==> config.mk <==
export PLATFORM = ihp-sg13g2
export DESIGN_NAME = control_sequencer
export DESIGN_NICKNAME = d
export VERILOG_FILES = /design/src/rtl/ctrl_pkg.sv /design/src/rtl/ctrl_decoder.sv /design/src/rtl/control_sequencer.sv
export SDC_FILE = /design/constraint.sdc
export NUM_CORES = 1
export LEC_CHECK = 0
export ABC_AREA = 1
export BUFFER_PORTS_ARGS = -buffer_cell sg13g2_buf_2
export CORE_MARGIN = 22
export CORE_UTILIZATION = 55
export CTS_BUF_LIST = sg13g2_buf_8
export DETAILED_ROUTE_END_ITERATION = 12
export GPL_ROUTABILITY_DRIVEN = 0
export PLACE_DENSITY = 0.93
export RECOVER_POWER = 100
export SYNTH_ARGS = -nofsm -noshare
export SYNTH_HDL_FRONTEND = slang
export SYNTH_SLANG_ARGS = --single-unit
==> constraint.sdc <==
create_clock -name clk -period 1.62 [get_ports clk]
set_input_delay 0.162 -clock clk [delete_from_list [all_inputs] [get_ports clk]]
set_output_delay 0.162 -clock clk [all_outputs]
set_load 0.02 [all_outputs]
==> src/rtl/ctrl_pkg.sv <==
// Shared control definitions for the accumulator processor: opcodes, A-bus
// source codes, C-bus load-enable bit positions, ALU op codes, sequencer
// state codes and the registered control-word layout.
package ctrl_pkg;

    localparam int OPW_C = 6;
    localparam int CBW   = 10;

    localparam logic [5:0] OP_NOP   = 6'b000000;
    localparam logic [5:0] OP_END   = 6'b000001;
    localparam logic [5:0] OP_CLAC  = 6'b000010;
    localparam logic [5:0] OP_INCAC = 6'b000011;
    localparam logic [5:0] OP_ADD   = 6'b000100;
    localparam logic [5:0] OP_SUB   = 6'b000101;
    localparam logic [5:0] OP_JUMP  = 6'b000110;
    localparam logic [5:0] OP_JPNZ  = 6'b000111;
    localparam logic [5:0] OP_STAC  = 6'b001000;

    localparam logic [3:0] ASEL_NONE = 4'd0;
    localparam logic [3:0] ASEL_PC   = 4'd1;
    localparam logic [3:0] ASEL_AC   = 4'd2;
    localparam logic [3:0] ASEL_RA   = 4'd3;
    localparam logic [3:0] ASEL_RB   = 4'd4;
    localparam logic [3:0] ASEL_RC   = 4'd5;
    localparam logic [3:0] ASEL_MDR  = 4'd6;

    localparam int CB_MAR = 0;
    localparam int CB_MDR = 1;
    localparam int CB_PC  = 2;
    localparam int CB_IR  = 3;
    localparam int CB_AC  = 4;
    localparam int CB_RA  = 5;
    localparam int CB_RB  = 6;
    localparam int CB_RC  = 7;

    localparam logic [2:0] ALU_PASS = 3'd0;
    localparam logic [2:0] ALU_ADD  = 3'd1;
    localparam logic [2:0] ALU_SUB  = 3'd2;
    localparam logic [2:0] ALU_CLR  = 3'd3;

    typedef enum logic [5:0] {
        ST_FETCH1 = 6'd0,
        ST_FETCH2 = 6'd1,
        ST_FETCH3 = 6'd2,
        ST_DECODE = 6'd3,
        ST_EX1    = 6'd4,
        ST_EX2    = 6'd5,
        ST_EX3    = 6'd6,
        ST_HALT   = 6'd63
    } state_t;

    typedef struct packed {
        logic [3:0]     a_bus_sel;
        logic [CBW-1:0] c_bus_ld;
        logic [2:0]     alu_op;
        logic           ldir;
        logic           pc_inc;
        logic           ac_inc;
        logic           ra_inc;
        logic           rb_inc;
        logic           rc_inc;
        logic           mem_read;
        logic           mem_write;
        logic           halted;
    } ctrl_out_t;

    // True for every opcode with a defined meaning, including register fields in range.
    function automatic logic op_is_legal(input logic [5:0] op);
        logic ok;
        case (op[5:4])
            2'b00:   ok = (op <= OP_STAC);
            2'b01:   ok = (op[2:0] >= 3'd1) && (op[2:0] <= 3'd6);
            default: ok = (op[2:0] >= 3'd1) && (op[2:0] <= 3'd3);
        endcase
        return ok;
    endfunction

endpackage

==> src/rtl/ctrl_decoder.sv <==
// Combinational decode of (state, opcode, latched zero flag) into the next
// state and the control word for the current state.
// Build option: CTRL_ILLEGAL_TRAP_EN adds the o_trap request for illegal opcodes.
module ctrl_decoder
    import ctrl_pkg::*;
(
    input  state_t     i_state,
    input  logic [5:0] i_op,
    input  logic       i_z,
    input  logic       i_wait_done,
    output state_t     o_next,
`ifdef CTRL_ILLEGAL_TRAP_EN
    output logic       o_trap,
`endif
    output ctrl_out_t  o_out
);

    logic w_jump;
    logic w_legal;

    assign w_jump  = (i_op == OP_JUMP) || ((i_op == OP_JPNZ) && !i_z);
    assign w_legal = op_is_legal(i_op);

    // Next-state and per-state control word, defaults first.
    always_comb begin
        o_next = ST_FETCH1;
        o_out  = '0;
`ifdef CTRL_ILLEGAL_TRAP_EN
        o_trap = 1'b0;
`endif
        case (i_state)
            ST_FETCH1: begin
                o_out.a_bus_sel        = ASEL_PC;
                o_out.c_bus_ld[CB_MAR] = 1'b1;
                o_next                 = ST_FETCH2;
            end
            ST_FETCH2: begin
                o_out.mem_read         = 1'b1;
                o_out.c_bus_ld[CB_MDR] = 1'b1;
                o_next                 = i_wait_done ? ST_FETCH3 : ST_FETCH2;
            end
            ST_FETCH3: begin
                o_out.ldir   = 1'b1;
                o_out.pc_inc = 1'b1;
                o_next       = ST_DECODE;
            end
            ST_DECODE: begin
                if (i_op == OP_NOP) begin
                    o_next = ST_FETCH1;
                end else if (i_op == OP_END) begin
                    o_next = ST_HALT;
                end else if (w_legal) begin
                    o_next = ST_EX1;
                end else begin
`ifdef CTRL_ILLEGAL_TRAP_EN
                    o_next = ST_HALT;
                    o_trap = 1'b1;
`else
                    o_next = ST_FETCH1;
`endif
                end
            end
            ST_EX1: begin
                if (w_jump) begin
                    o_out.a_bus_sel        = ASEL_PC;
                    o_out.c_bus_ld[CB_MAR] = 1'b1;
                    o_next                 = ST_EX2;
                end else if (i_op == OP_JPNZ) begin
                    // Zero set: step over the address word.
                    o_out.pc_inc = 1'b1;
                end else if (i_op == OP_STAC) begin
                    o_out.a_bus_sel        = ASEL_AC;
                    o_out.c_bus_ld[CB_MDR] = 1'b1;
                    o_next                 = ST_EX2;
                end else if (i_op == OP_CLAC) begin
                    o_out.alu_op          = ALU_CLR;
                    o_out.c_bus_ld[CB_AC] = 1'b1;
                end else if (i_op == OP_INCAC) begin
                    o_out.ac_inc = 1'b1;
                end else if ((i_op == OP_ADD) || (i_op == OP_SUB)) begin
                    o_out.a_bus_sel       = ASEL_RA;
                    o_out.alu_op          = (i_op == OP_ADD) ? ALU_ADD : ALU_SUB;
                    o_out.c_bus_ld[CB_AC] = 1'b1;
                end else if (w_legal && (i_op[5:4] == 2'b01)) begin
                    o_out.a_bus_sel       = {1'b0, i_op[2:0]};
                    o_out.alu_op          = ALU_PASS;
                    o_out.c_bus_ld[CB_AC] = 1'b1;
                end else if (w_legal && (i_op[5:4] == 2'b10)) begin
                    o_out.a_bus_sel = ASEL_AC;
                    o_out.c_bus_ld  = 10'b00_0001_0000 << i_op[1:0];
                end else if (w_legal && (i_op[5:4] == 2'b11)) begin
                    o_out.ra_inc = (i_op[1:0] == 2'd1);
                    o_out.rb_inc = (i_op[1:0] == 2'd2);
                    o_out.rc_inc = (i_op[1:0] == 2'd3);
                end
            end
            ST_EX2: begin
                if (w_jump) begin
                    o_out.mem_read         = 1'b1;
                    o_out.c_bus_ld[CB_MDR] = 1'b1;
                    o_next                 = i_wait_done ? ST_EX3 : ST_EX2;
                end else if (i_op == OP_STAC) begin
                    o_out.mem_write = 1'b1;
                end
            end
            ST_EX3: begin
                o_out.a_bus_sel       = ASEL_MDR;
                o_out.c_bus_ld[CB_PC] = 1'b1;
            end
            ST_HALT: begin
                o_out.halted = 1'b1;
                o_next       = ST_HALT;
            end
            default: o_next = ST_FETCH1;
        endcase
    end

endmodule

==> src/rtl/control_sequencer.sv <==
// Hardwired multi-cycle control unit: state register, memory wait counter,
// opcode/zero latch and registered control outputs. Outputs show the control
// word of the state the sequencer has just left, so every strobe is a clean
// register output.
// Build option: CTRL_ILLEGAL_TRAP_EN halts on illegal opcodes and adds illegal_op.
module control_sequencer
    import ctrl_pkg::*;
#(
    parameter int MEM_WAIT = 1,
    parameter int OPW      = 6
) (
    input  logic           clk,
    input  logic           rst_n,
    input  logic [OPW-1:0] ir_in,
    input  logic           z_flag,
    output logic [3:0]     a_bus_sel,
    output logic [9:0]     c_bus_ld,
    output logic [2:0]     alu_op,
    output logic           ldir,
    output logic           pc_inc,
    output logic           ac_inc,
    output logic           ra_inc,
    output logic           rb_inc,
    output logic           rc_inc,
    output logic           mem_read,
    output logic           mem_write,
    output logic [5:0]     step,
`ifdef CTRL_ILLEGAL_TRAP_EN
    output logic           illegal_op,
`endif
    output logic           halted
);

    state_t         r_state;
    state_t         r_step;
    logic [1:0]     r_wait;
    logic [OPW-1:0] r_op;
    logic           r_z;
    ctrl_out_t      r_out;

    state_t         w_next;
    ctrl_out_t      w_out;
    logic [OPW-1:0] w_op;
    logic           w_z;
    logic           w_wait_done;
    logic           w_waiting;

    // DECODE dispatches on the live opcode/flag; later EX states use the latched copies.
    assign w_op        = (r_state == ST_DECODE) ? ir_in  : r_op;
    assign w_z         = (r_state == ST_DECODE) ? z_flag : r_z;
    assign w_wait_done = (r_wait == 2'(MEM_WAIT));
    assign w_waiting   = ((r_state == ST_FETCH2) || (r_state == ST_EX2)) && (w_next == r_state);

`ifdef CTRL_ILLEGAL_TRAP_EN
    logic r_trap;
    logic w_trap;
`endif

    ctrl_decoder u_dec (
        .i_state     (r_state),
        .i_op        (w_op),
        .i_z         (w_z),
        .i_wait_done (w_wait_done),
        .o_next      (w_next),
`ifdef CTRL_ILLEGAL_TRAP_EN
        .o_trap      (w_trap),
`endif
        .o_out       (w_out)
    );

    // State register, wait counter and opcode/zero latch.
    always_ff @(posedge clk or negedge rst_n) begin
        if (!rst_n) begin
            r_state <= ST_FETCH1;
            r_wait  <= 2'd0;
            r_op    <= '0;
            r_z     <= 1'b0;
        end else begin
            r_state <= w_next;
            r_wait  <= w_waiting ? (r_wait + 2'd1) : 2'd0;
            if (r_state == ST_DECODE) begin
                r_op <= ir_in;
                r_z  <= z_flag;
            end
        end
    end

    // Registered control word and trace code.
    always_ff @(posedge clk or negedge rst_n) begin
        if (!rst_n) begin
            r_out  <= '0;
            r_step <= ST_FETCH1;
        end else begin
            r_out  <= w_out;
            r_step <= r_state;
        end
    end

`ifdef CTRL_ILLEGAL_TRAP_EN
    // Sticky illegal-opcode flag; the output copy lines up with halted.
    always_ff @(posedge clk or negedge rst_n) begin
        if (!rst_n) begin
            r_trap     <= 1'b0;
            illegal_op <= 1'b0;
        end else begin
            if (w_trap) r_trap <= 1'b1;
            illegal_op <= r_trap;
        end
    end
`endif

    assign a_bus_sel = r_out.a_bus_sel;
    assign c_bus_ld  = r_out.c_bus_ld;
    assign alu_op    = r_out.alu_op;
    assign ldir      = r_out.ldir;
    assign pc_inc    = r_out.pc_inc;
    assign ac_inc    = r_out.ac_inc;
    assign ra_inc    = r_out.ra_inc;
    assign rb_inc    = r_out.rb_inc;
    assign rc_inc    = r_out.rc_inc;
    assign mem_read  = r_out.mem_read;
    assign mem_write = r_out.mem_write;
    assign halted    = r_out.halted;
    assign step      = r_step;

endmodule

==> ihp-sg13g2_excerpts/config.mk <==
# Excerpt of ihp-sg13g2/config.mk
# A value set with ?= is a default, which the design's own settings replace.
export DONT_USE_CELLS += \
sg13g2_lgcp_1 \
sg13g2_sighold \
sg13g2_slgcp_1 \
sg13g2_dfrbp_2
export IO_PLACER_V ?= Metal2
export IO_PLACER_H ?= Metal3
export CORE_MARGIN ?= 17.5
export PLACE_DENSITY ?= 0.65
export MIN_ROUTING_LAYER    ?= Metal2
export MAX_ROUTING_LAYER    ?= Metal5
==> ihp-sg13g2_excerpts/tech.lef <==
# Excerpt of ihp-sg13g2/lef/sg13g2_tech.lef
LAYER Metal1
  TYPE ROUTING ;
  DIRECTION HORIZONTAL ;
  PITCH 0.42 ;
  WIDTH 0.16 ;
END Metal1
LAYER Metal2
  TYPE ROUTING ;
  DIRECTION VERTICAL ;
  PITCH 0.48 ;
  WIDTH 0.20 ;
END Metal2
LAYER Metal3
  TYPE ROUTING ;
  DIRECTION HORIZONTAL ;
  PITCH 0.42 ;
  WIDTH 0.20 ;
END Metal3
LAYER Metal4
  TYPE ROUTING ;
  DIRECTION VERTICAL ;
  PITCH 0.48 ;
  WIDTH 0.20 ;
END Metal4
LAYER Metal5
  TYPE ROUTING ;
  DIRECTION HORIZONTAL ;
  PITCH 0.42 ;
  WIDTH 0.20 ;
END Metal5
# Excerpt of ihp-sg13g2/lef/sg13g2_stdcell.lef
SITE CoreSite
  CLASS CORE ;
  SIZE 0.48 BY 3.78 ;
END CoreSite
==> ihp-sg13g2_excerpts/setRC.tcl <==
# Excerpt of ihp-sg13g2/setRC.tcl
# Resistance in kohm and capacitance in pF, per um of wire. Final timing uses extracted values instead.
set_layer_rc -layer Metal2 -resistance 2.53519E-03 -capacitance 1.69121E-04
set_layer_rc -layer Metal3 -resistance 1.54329E-03 -capacitance 1.82832E-04
set_layer_rc -layer Metal4 -resistance 6.31424E-04 -capacitance 1.66454E-04
set_layer_rc -layer Metal5 -resistance 6.84051E-04 -capacitance 8.57431E-05
set_wire_rc -signal -resistance 2.07259E-03 -capacitance 1.73072E-04
set_wire_rc -clock -resistance 2.48603E-03 -capacitance 1.44812E-04
==> ihp-sg13g2_excerpts/cells.lib <==
/* An excerpt, not the whole library; the values are those that the flow read. It holds, for a
   selection of cell families, the type with the most total area after synthesis of run 1. It also
   covers part of the worst setup path after layout of run 1. Delay tables are given for some arcs
   of that path. Other cells, attributes and tables are omitted. */
/* ihp-sg13g2/lib/sg13g2_stdcell_typ_1p20V_25C.lib */
library (sg13g2_stdcell_typ_1p20V_25C) {
  delay_model : table_lookup;
  capacitive_load_unit (1,pf);
  leakage_power_unit : "1pW";
  time_unit : "1ns";
  voltage_unit : "1V";
  input_threshold_pct_fall : 50;
  input_threshold_pct_rise : 50;
  nom_temperature : 25;
  nom_voltage : 1.2;
  output_threshold_pct_fall : 50;
  output_threshold_pct_rise : 50;
  slew_lower_threshold_pct_fall : 20;
  slew_lower_threshold_pct_rise : 20;
  slew_upper_threshold_pct_fall : 80;
  slew_upper_threshold_pct_rise : 80;
  operating_conditions (sg13g2_stdcell_typ_1p20V_25C) {
    process : 1;
    temperature : 25;
    voltage : 1.2;
  }
  lu_table_template (TIMING_DELAY_7x7ds1) {
    variable_1 : input_net_transition;
    variable_2 : total_output_net_capacitance;
  }
  cell (sg13g2_a21oi_1) {
    area : 9.072;
    cell_leakage_power : 114.477;
    pin (Y) {
      direction : "output";
      function : "!((A1*A2)+B1)";
    }
    pin (A1) {
      direction : "input";
      capacitance : 0.00301392;
      rise_capacitance : 0.00298592;
      fall_capacitance : 0.00304192;
    }
    pin (A2) {
      direction : "input";
      capacitance : 0.00304949;
      rise_capacitance : 0.00309582;
      fall_capacitance : 0.00300316;
    }
    pin (B1) {
      direction : "input";
      capacitance : 0.00287829;
      rise_capacitance : 0.0029488;
      fall_capacitance : 0.00280779;
    }
  }
  cell (sg13g2_dfrbpq_1) {
    area : 48.9888;
    cell_leakage_power : 510.516;
    pin (Q) {
      direction : "output";
      function : "IQ";
    }
    pin (CLK) {
      direction : "input";
      capacitance : 0.00276968;
      rise_capacitance : 0.00296935;
      fall_capacitance : 0.00253673;
    }
    pin (D) {
      direction : "input";
      capacitance : 0.00141962;
      rise_capacitance : 0.00140953;
      fall_capacitance : 0.00142972;
    }
    pin (RESET_B) {
      direction : "input";
      capacitance : 0.00508666;
      rise_capacitance : 0.00509659;
      fall_capacitance : 0.00507838;
    }
    ff (IQ,IQN) {
      clear : "RESET_B'";
      clocked_on : "CLK";
      next_state : "D";
    }
  }
  cell (sg13g2_inv_1) {
    area : 5.4432;
    cell_leakage_power : 63.0032;
    pin (Y) {
      direction : "output";
      function : "!(A)";
    }
    pin (A) {
      direction : "input";
      capacitance : 0.00286745;
      rise_capacitance : 0.0029192;
      fall_capacitance : 0.00281571;
    }
  }
  cell (sg13g2_inv_2) {
    area : 7.2576;
    pin (Y) {
      direction : "output";
      function : "!(A)";
      timing () {
        related_pin : "A";
        timing_sense : negative_unate;
        timing_type : combinational;
        cell_rise (TIMING_DELAY_7x7ds1) {
          index_1 ("0.0186, 0.0966, 0.174, 0.3294, 0.6408, 1.263, 2.5074");
          index_2 ("0.001, 0.0468, 0.078, 0.1296, 0.216, 0.36, 0.6");
          values ( \
            "0.0178818, 0.0843021, 0.127549, 0.198992, 0.318416, 0.517816, 0.849262", \
            "0.0336635, 0.126716, 0.171697, 0.243441, 0.362913, 0.562381, 0.893961", \
            "0.0413265, 0.160105, 0.210484, 0.285225, 0.40538, 0.604393, 0.936297", \
            "0.0504743, 0.212087, 0.275556, 0.362528, 0.490817, 0.692684, 1.02415", \
            "0.0607632, 0.287058, 0.372857, 0.486796, 0.641531, 0.862875, 1.20346", \
            "0.0707555, 0.383972, 0.507, 0.661913, 0.86813, 1.14253, 1.5285", \
            "0.0768273, 0.504002, 0.678295, 0.903117, 1.18919, 1.56176, 2.05379" \
          );
        }
      }
    }
    pin (A) {
      direction : "input";
      capacitance : 0.00567488;
      rise_capacitance : 0.0057764;
      fall_capacitance : 0.00557335;
    }
  }
  cell (sg13g2_nand3_1) {
    area : 9.072;
    cell_leakage_power : 87.1848;
    pin (Y) {
      direction : "output";
      function : "!(A*B*C)";
      timing () {
        related_pin : "A";
        timing_sense : negative_unate;
        timing_type : combinational;
        cell_fall (TIMING_DELAY_7x7ds1) {
          index_1 ("0.0186, 0.0966, 0.174, 0.3294, 0.6408, 1.263, 2.5074");
          index_2 ("0.001, 0.0234, 0.039, 0.0648, 0.108, 0.18, 0.3");
          values ( \
            "0.0439296, 0.180243, 0.273306, 0.426913, 0.684112, 1.11264, 1.82685", \
            "0.0694206, 0.217081, 0.310674, 0.464647, 0.722055, 1.15111, 1.86538", \
            "0.0856332, 0.252329, 0.347774, 0.502035, 0.759518, 1.18809, 1.90242", \
            "0.108146, 0.311207, 0.416124, 0.575859, 0.834069, 1.2623, 1.97746", \
            "0.140848, 0.401689, 0.527262, 0.708536, 0.98259, 1.41476, 2.12781", \
            "0.187646, 0.531913, 0.692326, 0.915855, 1.23504, 1.70455, 2.43509", \
            "0.254861, 0.712685, 0.926169, 1.21319, 1.61689, 2.17871, 2.99382" \
          );
        }
      }
    }
    pin (A) {
      direction : "input";
      capacitance : 0.00287977;
      rise_capacitance : 0.00291574;
      fall_capacitance : 0.0028438;
    }
    pin (B) {
      direction : "input";
      capacitance : 0.00300949;
      rise_capacitance : 0.00311491;
      fall_capacitance : 0.00290407;
    }
    pin (C) {
      direction : "input";
      capacitance : 0.00297917;
      rise_capacitance : 0.00310025;
      fall_capacitance : 0.00285809;
    }
  }
  cell (sg13g2_nor2_1) {
    area : 7.2576;
    cell_leakage_power : 82.9235;
    pin (Y) {
      direction : "output";
      function : "!(A+B)";
    }
    pin (A) {
      direction : "input";
      capacitance : 0.00304068;
      rise_capacitance : 0.00301218;
      fall_capacitance : 0.00306918;
    }
    pin (B) {
      direction : "input";
      capacitance : 0.00291906;
      rise_capacitance : 0.00299277;
      fall_capacitance : 0.00284534;
    }
  }
  cell (sg13g2_nor2_2) {
    area : 10.8864;
    pin (Y) {
      direction : "output";
      function : "!(A+B)";
      timing () {
        related_pin : "B";
        timing_sense : negative_unate;
        timing_type : combinational;
        cell_rise (TIMING_DELAY_7x7ds1) {
          index_1 ("0.0186, 0.0966, 0.174, 0.3294, 0.6408, 1.263, 2.5074");
          index_2 ("0.001, 0.0234, 0.039, 0.0648, 0.108, 0.18, 0.3");
          values ( \
            "0.0310609, 0.0993172, 0.144975, 0.219761, 0.344584, 0.552478, 0.899323", \
            "0.0515849, 0.133242, 0.179925, 0.255235, 0.380412, 0.588677, 0.935714", \
            "0.062146, 0.161613, 0.212425, 0.289809, 0.415365, 0.623506, 0.970105", \
            "0.0767924, 0.204997, 0.266687, 0.354271, 0.486423, 0.696637, 1.04305", \
            "0.0960221, 0.26652, 0.346924, 0.456857, 0.612191, 0.839146, 1.19266", \
            "0.121341, 0.34647, 0.454533, 0.599503, 0.797765, 1.07213, 1.46405", \
            "0.153764, 0.45101, 0.594452, 0.790402, 1.05603, 1.41106, 1.90204" \
          );
        }
      }
    }
    pin (A) {
      direction : "input";
      capacitance : 0.00580332;
      rise_capacitance : 0.0057576;
      fall_capacitance : 0.00584904;
    }
    pin (B) {
      direction : "input";
      capacitance : 0.00560432;
      rise_capacitance : 0.00575112;
      fall_capacitance : 0.00545751;
    }
  }
}
=== Cells and area after synthesis of run 1, for the excerpt's cell types ===
{| class="wikitable"
|+ Cells by type
! cell type !! number !! area (um^2)
|-
| dfrbpq_1 || 38 || 1,861.6
|-
| inv_1 || 34 || 185.1
|-
| nand3_1 || 19 || 172.4
|-
| nor2_1 || 16 || 116.1
|-
| a21oi_1 || 6 || 54.4
|-
| nor2_2 || 3 || 32.7
|-
| inv_2 || 2 || 14.5
|-
| other types (15) || 68 || 626.0
|-
| all cells || 186 || 3,062.7
|}

=== Worst setup path after layout of run 1, arc by arc ===
With extracted wires. A load is pins plus wire; the timer also models wire resistance, so a delay can differ from the table's value at that load.

* Kind: flip-flop to flip-flop
* Launch clock arrival: 0.1656 ns

{| class="wikitable"
|+ Arc by arc
! cell type !! pins !! edge in and out !! wire delay to the input (ns) !! input transition (ns) !! fanout !! load (pF) !! arc delay (ns) !! arrival at the output (ns)
|-
| dfrbpq_1 || CLK to Q || rise to rise || 0.0000 || 0.0249 || 5 || 0.0252 || 0.2296 || 0.3951
|-
| nand2_2 || B to Y || rise to fall || 0.0002 || 0.1082 || 3 || 0.0139 || 0.0919 || 0.4873
|-
| inv_2 || A to Y || fall to rise || 0.0001 || 0.0637 || 8 || 0.0359 || 0.0890 || 0.5763
|-
| nand3_1 || A to Y || rise to fall || 0.0006 || 0.0864 || 2 || 0.0125 || 0.1408 || 0.7177
|-
| nand2_2 || B to Y || fall to rise || 0.0001 || 0.1331 || 8 || 0.0354 || 0.1257 || 0.8435
|-
| nand3_1 || A to Y || rise to fall || 0.0008 || 0.1031 || 2 || 0.0203 || 0.1992 || 1.0436
|-
| nor2_2 || B to Y || fall to rise || 0.0002 || 0.1917 || 4 || 0.0201 || 0.1510 || 1.1948
|-
| nand3_1 || A to Y || rise to fall || 0.0004 || 0.1284 || 2 || 0.0097 || 0.1364 || 1.3315
|-
| nand2_2 || A to Y || fall to rise || 0.0001 || 0.1141 || 2 || 0.0133 || 0.0667 || 1.3984
|-
| nor2b_2 || A to Y || rise to fall || 0.0002 || 0.0560 || 1 || 0.0063 || 0.0372 || 1.4357
|-
| nand2_2 || A to Y || fall to rise || 0.0000 || 0.0286 || 2 || 0.0091 || 0.0351 || 1.4708
|-
| nand2_2 || A to Y || rise to fall || 0.0001 || 0.0374 || 2 || 0.0118 || 0.0578 || 1.5287
|-
| nor2b_2 || A to Y || fall to rise || 0.0001 || 0.0666 || 1 || 0.0036 || 0.0518 || 1.5806
|}

* Arrival: 1.5806 ns
* Required time: 1.6664 ns
* Slack: 0.0858 ns

==> run metrics, run 1 <==
Max Slew Vio Count=0; CP max stage delay=around 0.23 ns; Post-DRT Antenna Nets=0; DP HPWL=~4200 um; Rel. slew slack=between 90% and 100%; commonest cells in the netlist=38 x dfrbpq_1, 34 x inv_1, 20 x nand2_1; CP arrival=approximately 1.6 ns; fin crit share=~95%; leading area contributor after synthesis=dfrbpq_1; I/O pin cnt=about 40; Worst Skew=between 0.002 and 0.0025 ns; combinational power share=between 20 and 25%; sequential area share after synthesis=60.8%; fmax=about 650 MHz; Area contributors post-synth=dfrbpq_1 61%, inv_1 6.0%, nand3_1 5.6%; die height=119 um; Cells after Synth=186; GRT Total Usage=5.79%; Synth top area share=around three fifths; Most common cell on crit path=nand2_2; 1st-iter DRT viols=80; largest net degree at the start of global routing=9; grt ovf=0; Post-CTS Hold Fix Bufs=0; max-fanout violation count=0; Critical Path Start Type=register; Setup Buffers After CTS=0; cell with the most instances after synthesis=dfrbpq_1; synth warn=1; Clock Path Buffers=2; vias in the first global route=around 1.4k; # H-tree levels=3; Tapcells=0; Core ar.=between 5000 and 6000 um2; Worst-path clk slew=0.03 ns; share of cells above drive strength 1=between 10% and 20%; Ant. Diodes=0; CTS tree=done; maxcap violations=0; Area after DPL=3410 um2; Sw Share=a little over a quarter; number of buffers added on ports=35; crit end category=register; Setup CP Type=reg -> reg; HP Class=in -> reg; initial core utilization=57.3%; die footprint=~14,000 um2; DR vias/cell=5.61; Sequential Power Share=a little over half; actual slew at the worst max-slew pin=~0.24 ns; Initial DRT Pass Iterations=4; final hold viol count=0; WL per Instance=23.0 um; synth-to-layout area growth=17.7%; worst-skew pair later-pin latency=between 0.15 and 0.2 ns; leak pwr=~130 nW; Worst Path Max Fanout=8; via count=1,341; Layout Nets=approximately 250; Reg2Reg Depth=12; CTS buffer count=9; Pint=2.20 mW; Root Driver=buf_8; Post-route DRC=0; post_cts resized=0; Metal4 WL=201 um; Clock Power Share=roughly a fifth; Hold Path Depth=3; routed length on Metal2=approximately 2900 um; Syn Area/Cell=between 15 and 20 um2; Die W=about 120 um; global-route wire length before repair=roughly 8700 um; final wirelength=5510 um; Worst Path Required=about 1.7 ns; # rows=19; Metal3 Wirelength=between 2000 and 2500 um; min Tclk post-route=1.53 ns; Finished Cell Area=between 3000 and 4000 um2; total clock sinks=38; #FFs+latches synth=38; slowest CP cell=dfrbpq_1; Most used DFF post-synth=dfrbpq_1; Final setup viols=0; initial antenna violation count=0; Power Dens Cells=~830 nW/um2; status=complete, no violations; # fillers=roughly 270; Max VDD drop=a little over 0.01 V; NetSw=between 700 and 800 uW; Worst Hold Margin=approximately 0.24 ns; mapped cell area=approximately 3000 um2; synth unique cells=22; worst path cell trace=nand2_2 > inv_2 > nand3_1 > nand2_2 > nand3_1 > nor2_2 > nand3_1 > nand2_2 > nor2b_2 > nand2_2 > nand2_2 > nor2b_2
-- state kept, by name (all words and copies together) (netlist names) --
register and cells:
c_bus_ld 7, step 4, pc_inc 1, alu_op 2, rb_inc 1, ldir 1
ac_inc 1, r_wait 2, halted 1, r_op 6, rc_inc 1, mem_read 1
a_bus_sel 3, ra_inc 1, r_z 1, r_state 4, mem_write 1
-- worst max-delay path: cells and delay by family, from the launching register on --
kind                   cells  cell delay, ns
DFF                        1            0.23
and+or+nand+nor           11            1.11
buffers and inverters      1            0.09
-- routing by layer --
layer,GRT usage (%),part of all wire [%],vias up
Metal3,8.71,44,48
Metal5,0,0,-
Metal2,15.3,52,594
Metal1,-,-,699
Metal4,0,3.6,0
-- cell type report --
| type | instances | area, um2 | area share (%) |
|---|---|---|---|
| Sequential cell | 38 | 1860 | 51.7 |
| Clock buffer | 9 | 212 | 5.89 |
| Timing Repair Buffer | 45 | 339 | 9.42 |
| Multi-Input combinational cell | 104 | 943 | 26.2 |
| Tie cell | 5 | 36.3 | 1.01 |
| Clock inverter | 2 | 10.9 | 0.302 |
| Inverter | 36 | 200 | 5.54 |
-- per-stage QoR --
stage	setup slack, ns	total power [mW]	TNS, ns	utilization, %	instances
floorplan	0.375	2.14	0	-	190
detailed placement	0.180	2.36	0	63.8	225
global placement	0.208	2.33	0	63.8	225
CTS	0.103	3.02	0	68.0	236
global route	-0.0292	3.15	-0.0800	67.4	239
finish	0.0859	3.00	0	67.4	239
-- cell families after synthesis --
kind of cell           share of synthesized area (%)
other                                          0.237
AO/OA/AOI/OAI                                   2.67
XOR/XNOR                                       0.474
flip-flops                                      60.8
buffers and inverters                           8.18
AND/OR/NAND/NOR                                 27.7
-- power groups by stage --
stage               Clock, mW  Combinational (mW)  Sequential [mW]
floorplan                   0               0.475             1.67
CTS                     0.654               0.751             1.62
global placement            0               0.707             1.62
detailed placement          0               0.735             1.63
global route            0.689               0.831             1.63
finish                  0.640               0.745             1.62
-- cells in the final DEF, fill, tap and decap left out, drive strengths merged --
cell / count
buf: 54
dfrbpq: 38
inv: 38
nand2: 31
nand3: 19
nor2: 19
nor3: 9
nand2b: 6
a21oi: 6
tielo: 5
nor2b: 5
o21ai: 3
and2: 2
nand3b: 1
nand4: 1
xor2: 1
and3: 1
-- final timing paths --
path                            start        end  slack (ns)
hold reg to reg            r_state[2]    step[2]        0.26
hold / removal                 z_flag        r_z        0.24
setup / recovery           r_state[1]  r_wait[1]        0.09
max in group asynchronous       rst_n     pc_inc        1.02
setup reg to reg           r_state[1]  r_wait[1]        0.09
min in group asynchronous       rst_n    r_op[1]        0.30
Power figures use the tool's default switching activity.
==> run 2: changes to the inputs <==
==> constraint.sdc (replaced) <==
create_clock -name clk -period 1.62 [get_ports clk]
set_input_delay 0.324 -clock clk [delete_from_list [all_inputs] [get_ports clk]]
set_output_delay 0.324 -clock clk [all_outputs]
set_load 0.02 [all_outputs]
==> run metrics, run 2 (same netlist as run 1, synthesis figures left out) <==
status=complete, no violations; grt ovf=0 (unchanged); Worst path top cell family by delay=simple AND/OR/NAND/NOR gates; Largest register FFs=7 (unchanged); final wirelength=4900 um (-11%); WP buf/inv=1 (unchanged); Root Driver=buf_8; RSZ-0062 raised after global routing=no; overall power=2.96 mW (-1.4%); final core utilization=66.9% (-0.54 points); Worst Setup Slack, final=0.138 ns (+0.0522 ns); number of buffers added on ports=35 (unchanged); Die W=119 um (unchanged); register-to-register setup slack=0.14 ns (+0.05 ns); Most common cell on crit path=nand2_2; leak pwr=129 nW (-1.3%); 1st-iter DRT viols=65 (-19%); crit end category=register; # rows=19 (unchanged); Setup Buffers After CTS=0 (unchanged); Worst Path Required=1.67 ns (about the same); Critical Path Start Type=register; Power Dens Cells=827 nW/um2 (-0.65%); commonest non-fill, non-tap cells in the layout=38 x dfrbpq_1, 36 x inv_1, 35 x buf_1, 21 x nand2_1, 19 x nand3_1; largest net degree at the start of global routing=9 (unchanged); Worst Skew=0.00298 ns (+0.000970 ns); die height=119 um (unchanged); Rel. slew slack=90.4% (-0.14 points); # H-tree levels=3 (unchanged); WL per Instance=20.8 um (-9.9%); actual slew at the worst max-slew pin=0.240 ns (+0.00356 ns); global-route wire length before repair=8010 um (-7.5%); share of cells above drive strength 1=14.8% (-0.65 points); via count=1,232 (-8.1%); worst path cell trace=nand2_2 > inv_2 > nand3_1 > nand2_2 > nand3_1 > nor2_2 > nand3_1 > nand2_2 > nor2b_1 > nand2_2 > nand2_2 > nor2b_2; Ant. Diodes=0 (unchanged); Max VDD drop=0.0110 V (+8.0%); CTS buffer count=9 (unchanged); CP max stage delay=0.23 ns (about the same); commonest non-fill, non-tap cell in the layout=dfrbpq_1; HP Class=reg -> reg; min Tclk post-route=1.48 ns (-0.0522 ns); total clock sinks=38 (unchanged); I/O pin cnt=41 (unchanged); fin crit share=91.5% (-3.2 points); Worst Path Max Fanout=8 (unchanged); synth-to-layout area growth=16.7%; Post-Place Setup Slack=0.162 ns (-0.0177 ns); Setup CP Type=reg -> reg; Layout Nets=245 (-1.2%); initial core utilization=57.3% (unchanged); Tapcells=0 (unchanged); vias in the first global route=1,340 (-1.8%); CP arrival=1.53 ns (-0.05 ns); Initial DRT Pass Iterations=4 (unchanged); Post-route DRC=0 (unchanged); DR vias/cell=5.22 (-7.0%); Post-DRT Antenna Nets=0 (unchanged); die footprint=14,100 um2 (unchanged); CTS tree=done; Post-CTS Hold Fix Bufs=0 (unchanged); initial antenna violation count=0 (unchanged); fmax=675 MHz (+3.5%); DP HPWL=3990 um (-5.2%); Setup TNS=0 ns (unchanged); Max Slew Vio Count=0 (unchanged); Worst Hold Margin=0.251 ns (+0.00694 ns); Clock Path Buffers=2 (unchanged); Worst-path clk slew=0.03 ns (about the same); slowest CP cell=dfrbpq_1; Core ar.=5340 um2 (unchanged); GRT Total Usage=5.36% (-0.42 points); max-fanout violation count=0 (unchanged); final hold viol count=0 (unchanged); worst-skew pair later-pin latency=0.17 ns (about the same); post_cts resized=0 (unchanged); Final setup viols=0 (unchanged); maxcap violations=0 (unchanged)
run 2: cell count changes in the layout (fill, tap and decap cells not counted):
cell     delta
nor2b_2     -1
nor2b_1     +1
buf_1       -3
nand2_1     +1
nand2_2     -1
run 2: layout make-up:
type	count	area (um2)
sequential	38	1860
fill	276	1770
multi-input combinational	104	936
timing repair buffer	42	318
clock buffer	9	212
inverter	36	200
tie	5	36.3
clock inverter	2	10.9
run 2: power by group:
part,switching [mW],total (mW),internal (mW)
Clock,0.227,0.637,0.410
Sequential,0.0489,1.61,1.56
Combinational,0.487,0.707,0.220
run 2: through the flow:
stage / instance area (um2) / instances
5_1_grt: 3570 / 236
6_report: 3570 / 236
4_1_cts: 3630 / 236
2_1_floorplan: 3090 / 190
3_3_place_gp: 3410 / 225
3_5_place_dp: 3410 / 225
run 2: final timing paths:
kind	start	to	cells past startpoint
worst min-delay path	r_state[2]	step[2]	0
max in group asynchronous	rst_n	alu_op[1]	3
worst max register to register	r_state[1]	r_wait[1]	12
worst max-delay path	r_state[1]	r_wait[1]	12
worst min register to register	r_state[2]	step[2]	0
min in group asynchronous	rst_n	step[4]	1
run 2: worst register-to-register path: stages, from the launching register on:
cell and delay, ns:
dfrbpq_1 0.23, nand2_2 0.10, inv_2 0.09, nand3_1 0.12
nand2_2 0.12, nand3_1 0.14, nor2_2 0.11, nand3_1 0.18
nand2_2 0.07, nor2b_1 0.05, nand2_2 0.04, nand2_2 0.06
nor2b_2 0.05
run 2: layer usage:
layer / vias to the layer above / track usage, % / wire, um
Metal5: - / 0 / 0
Metal4: 0 / 0 / 69
Metal3: 14 / 8.94 / 2290
Metal2: 526 / 13.0 / 2540
Metal1: 692 / - / -
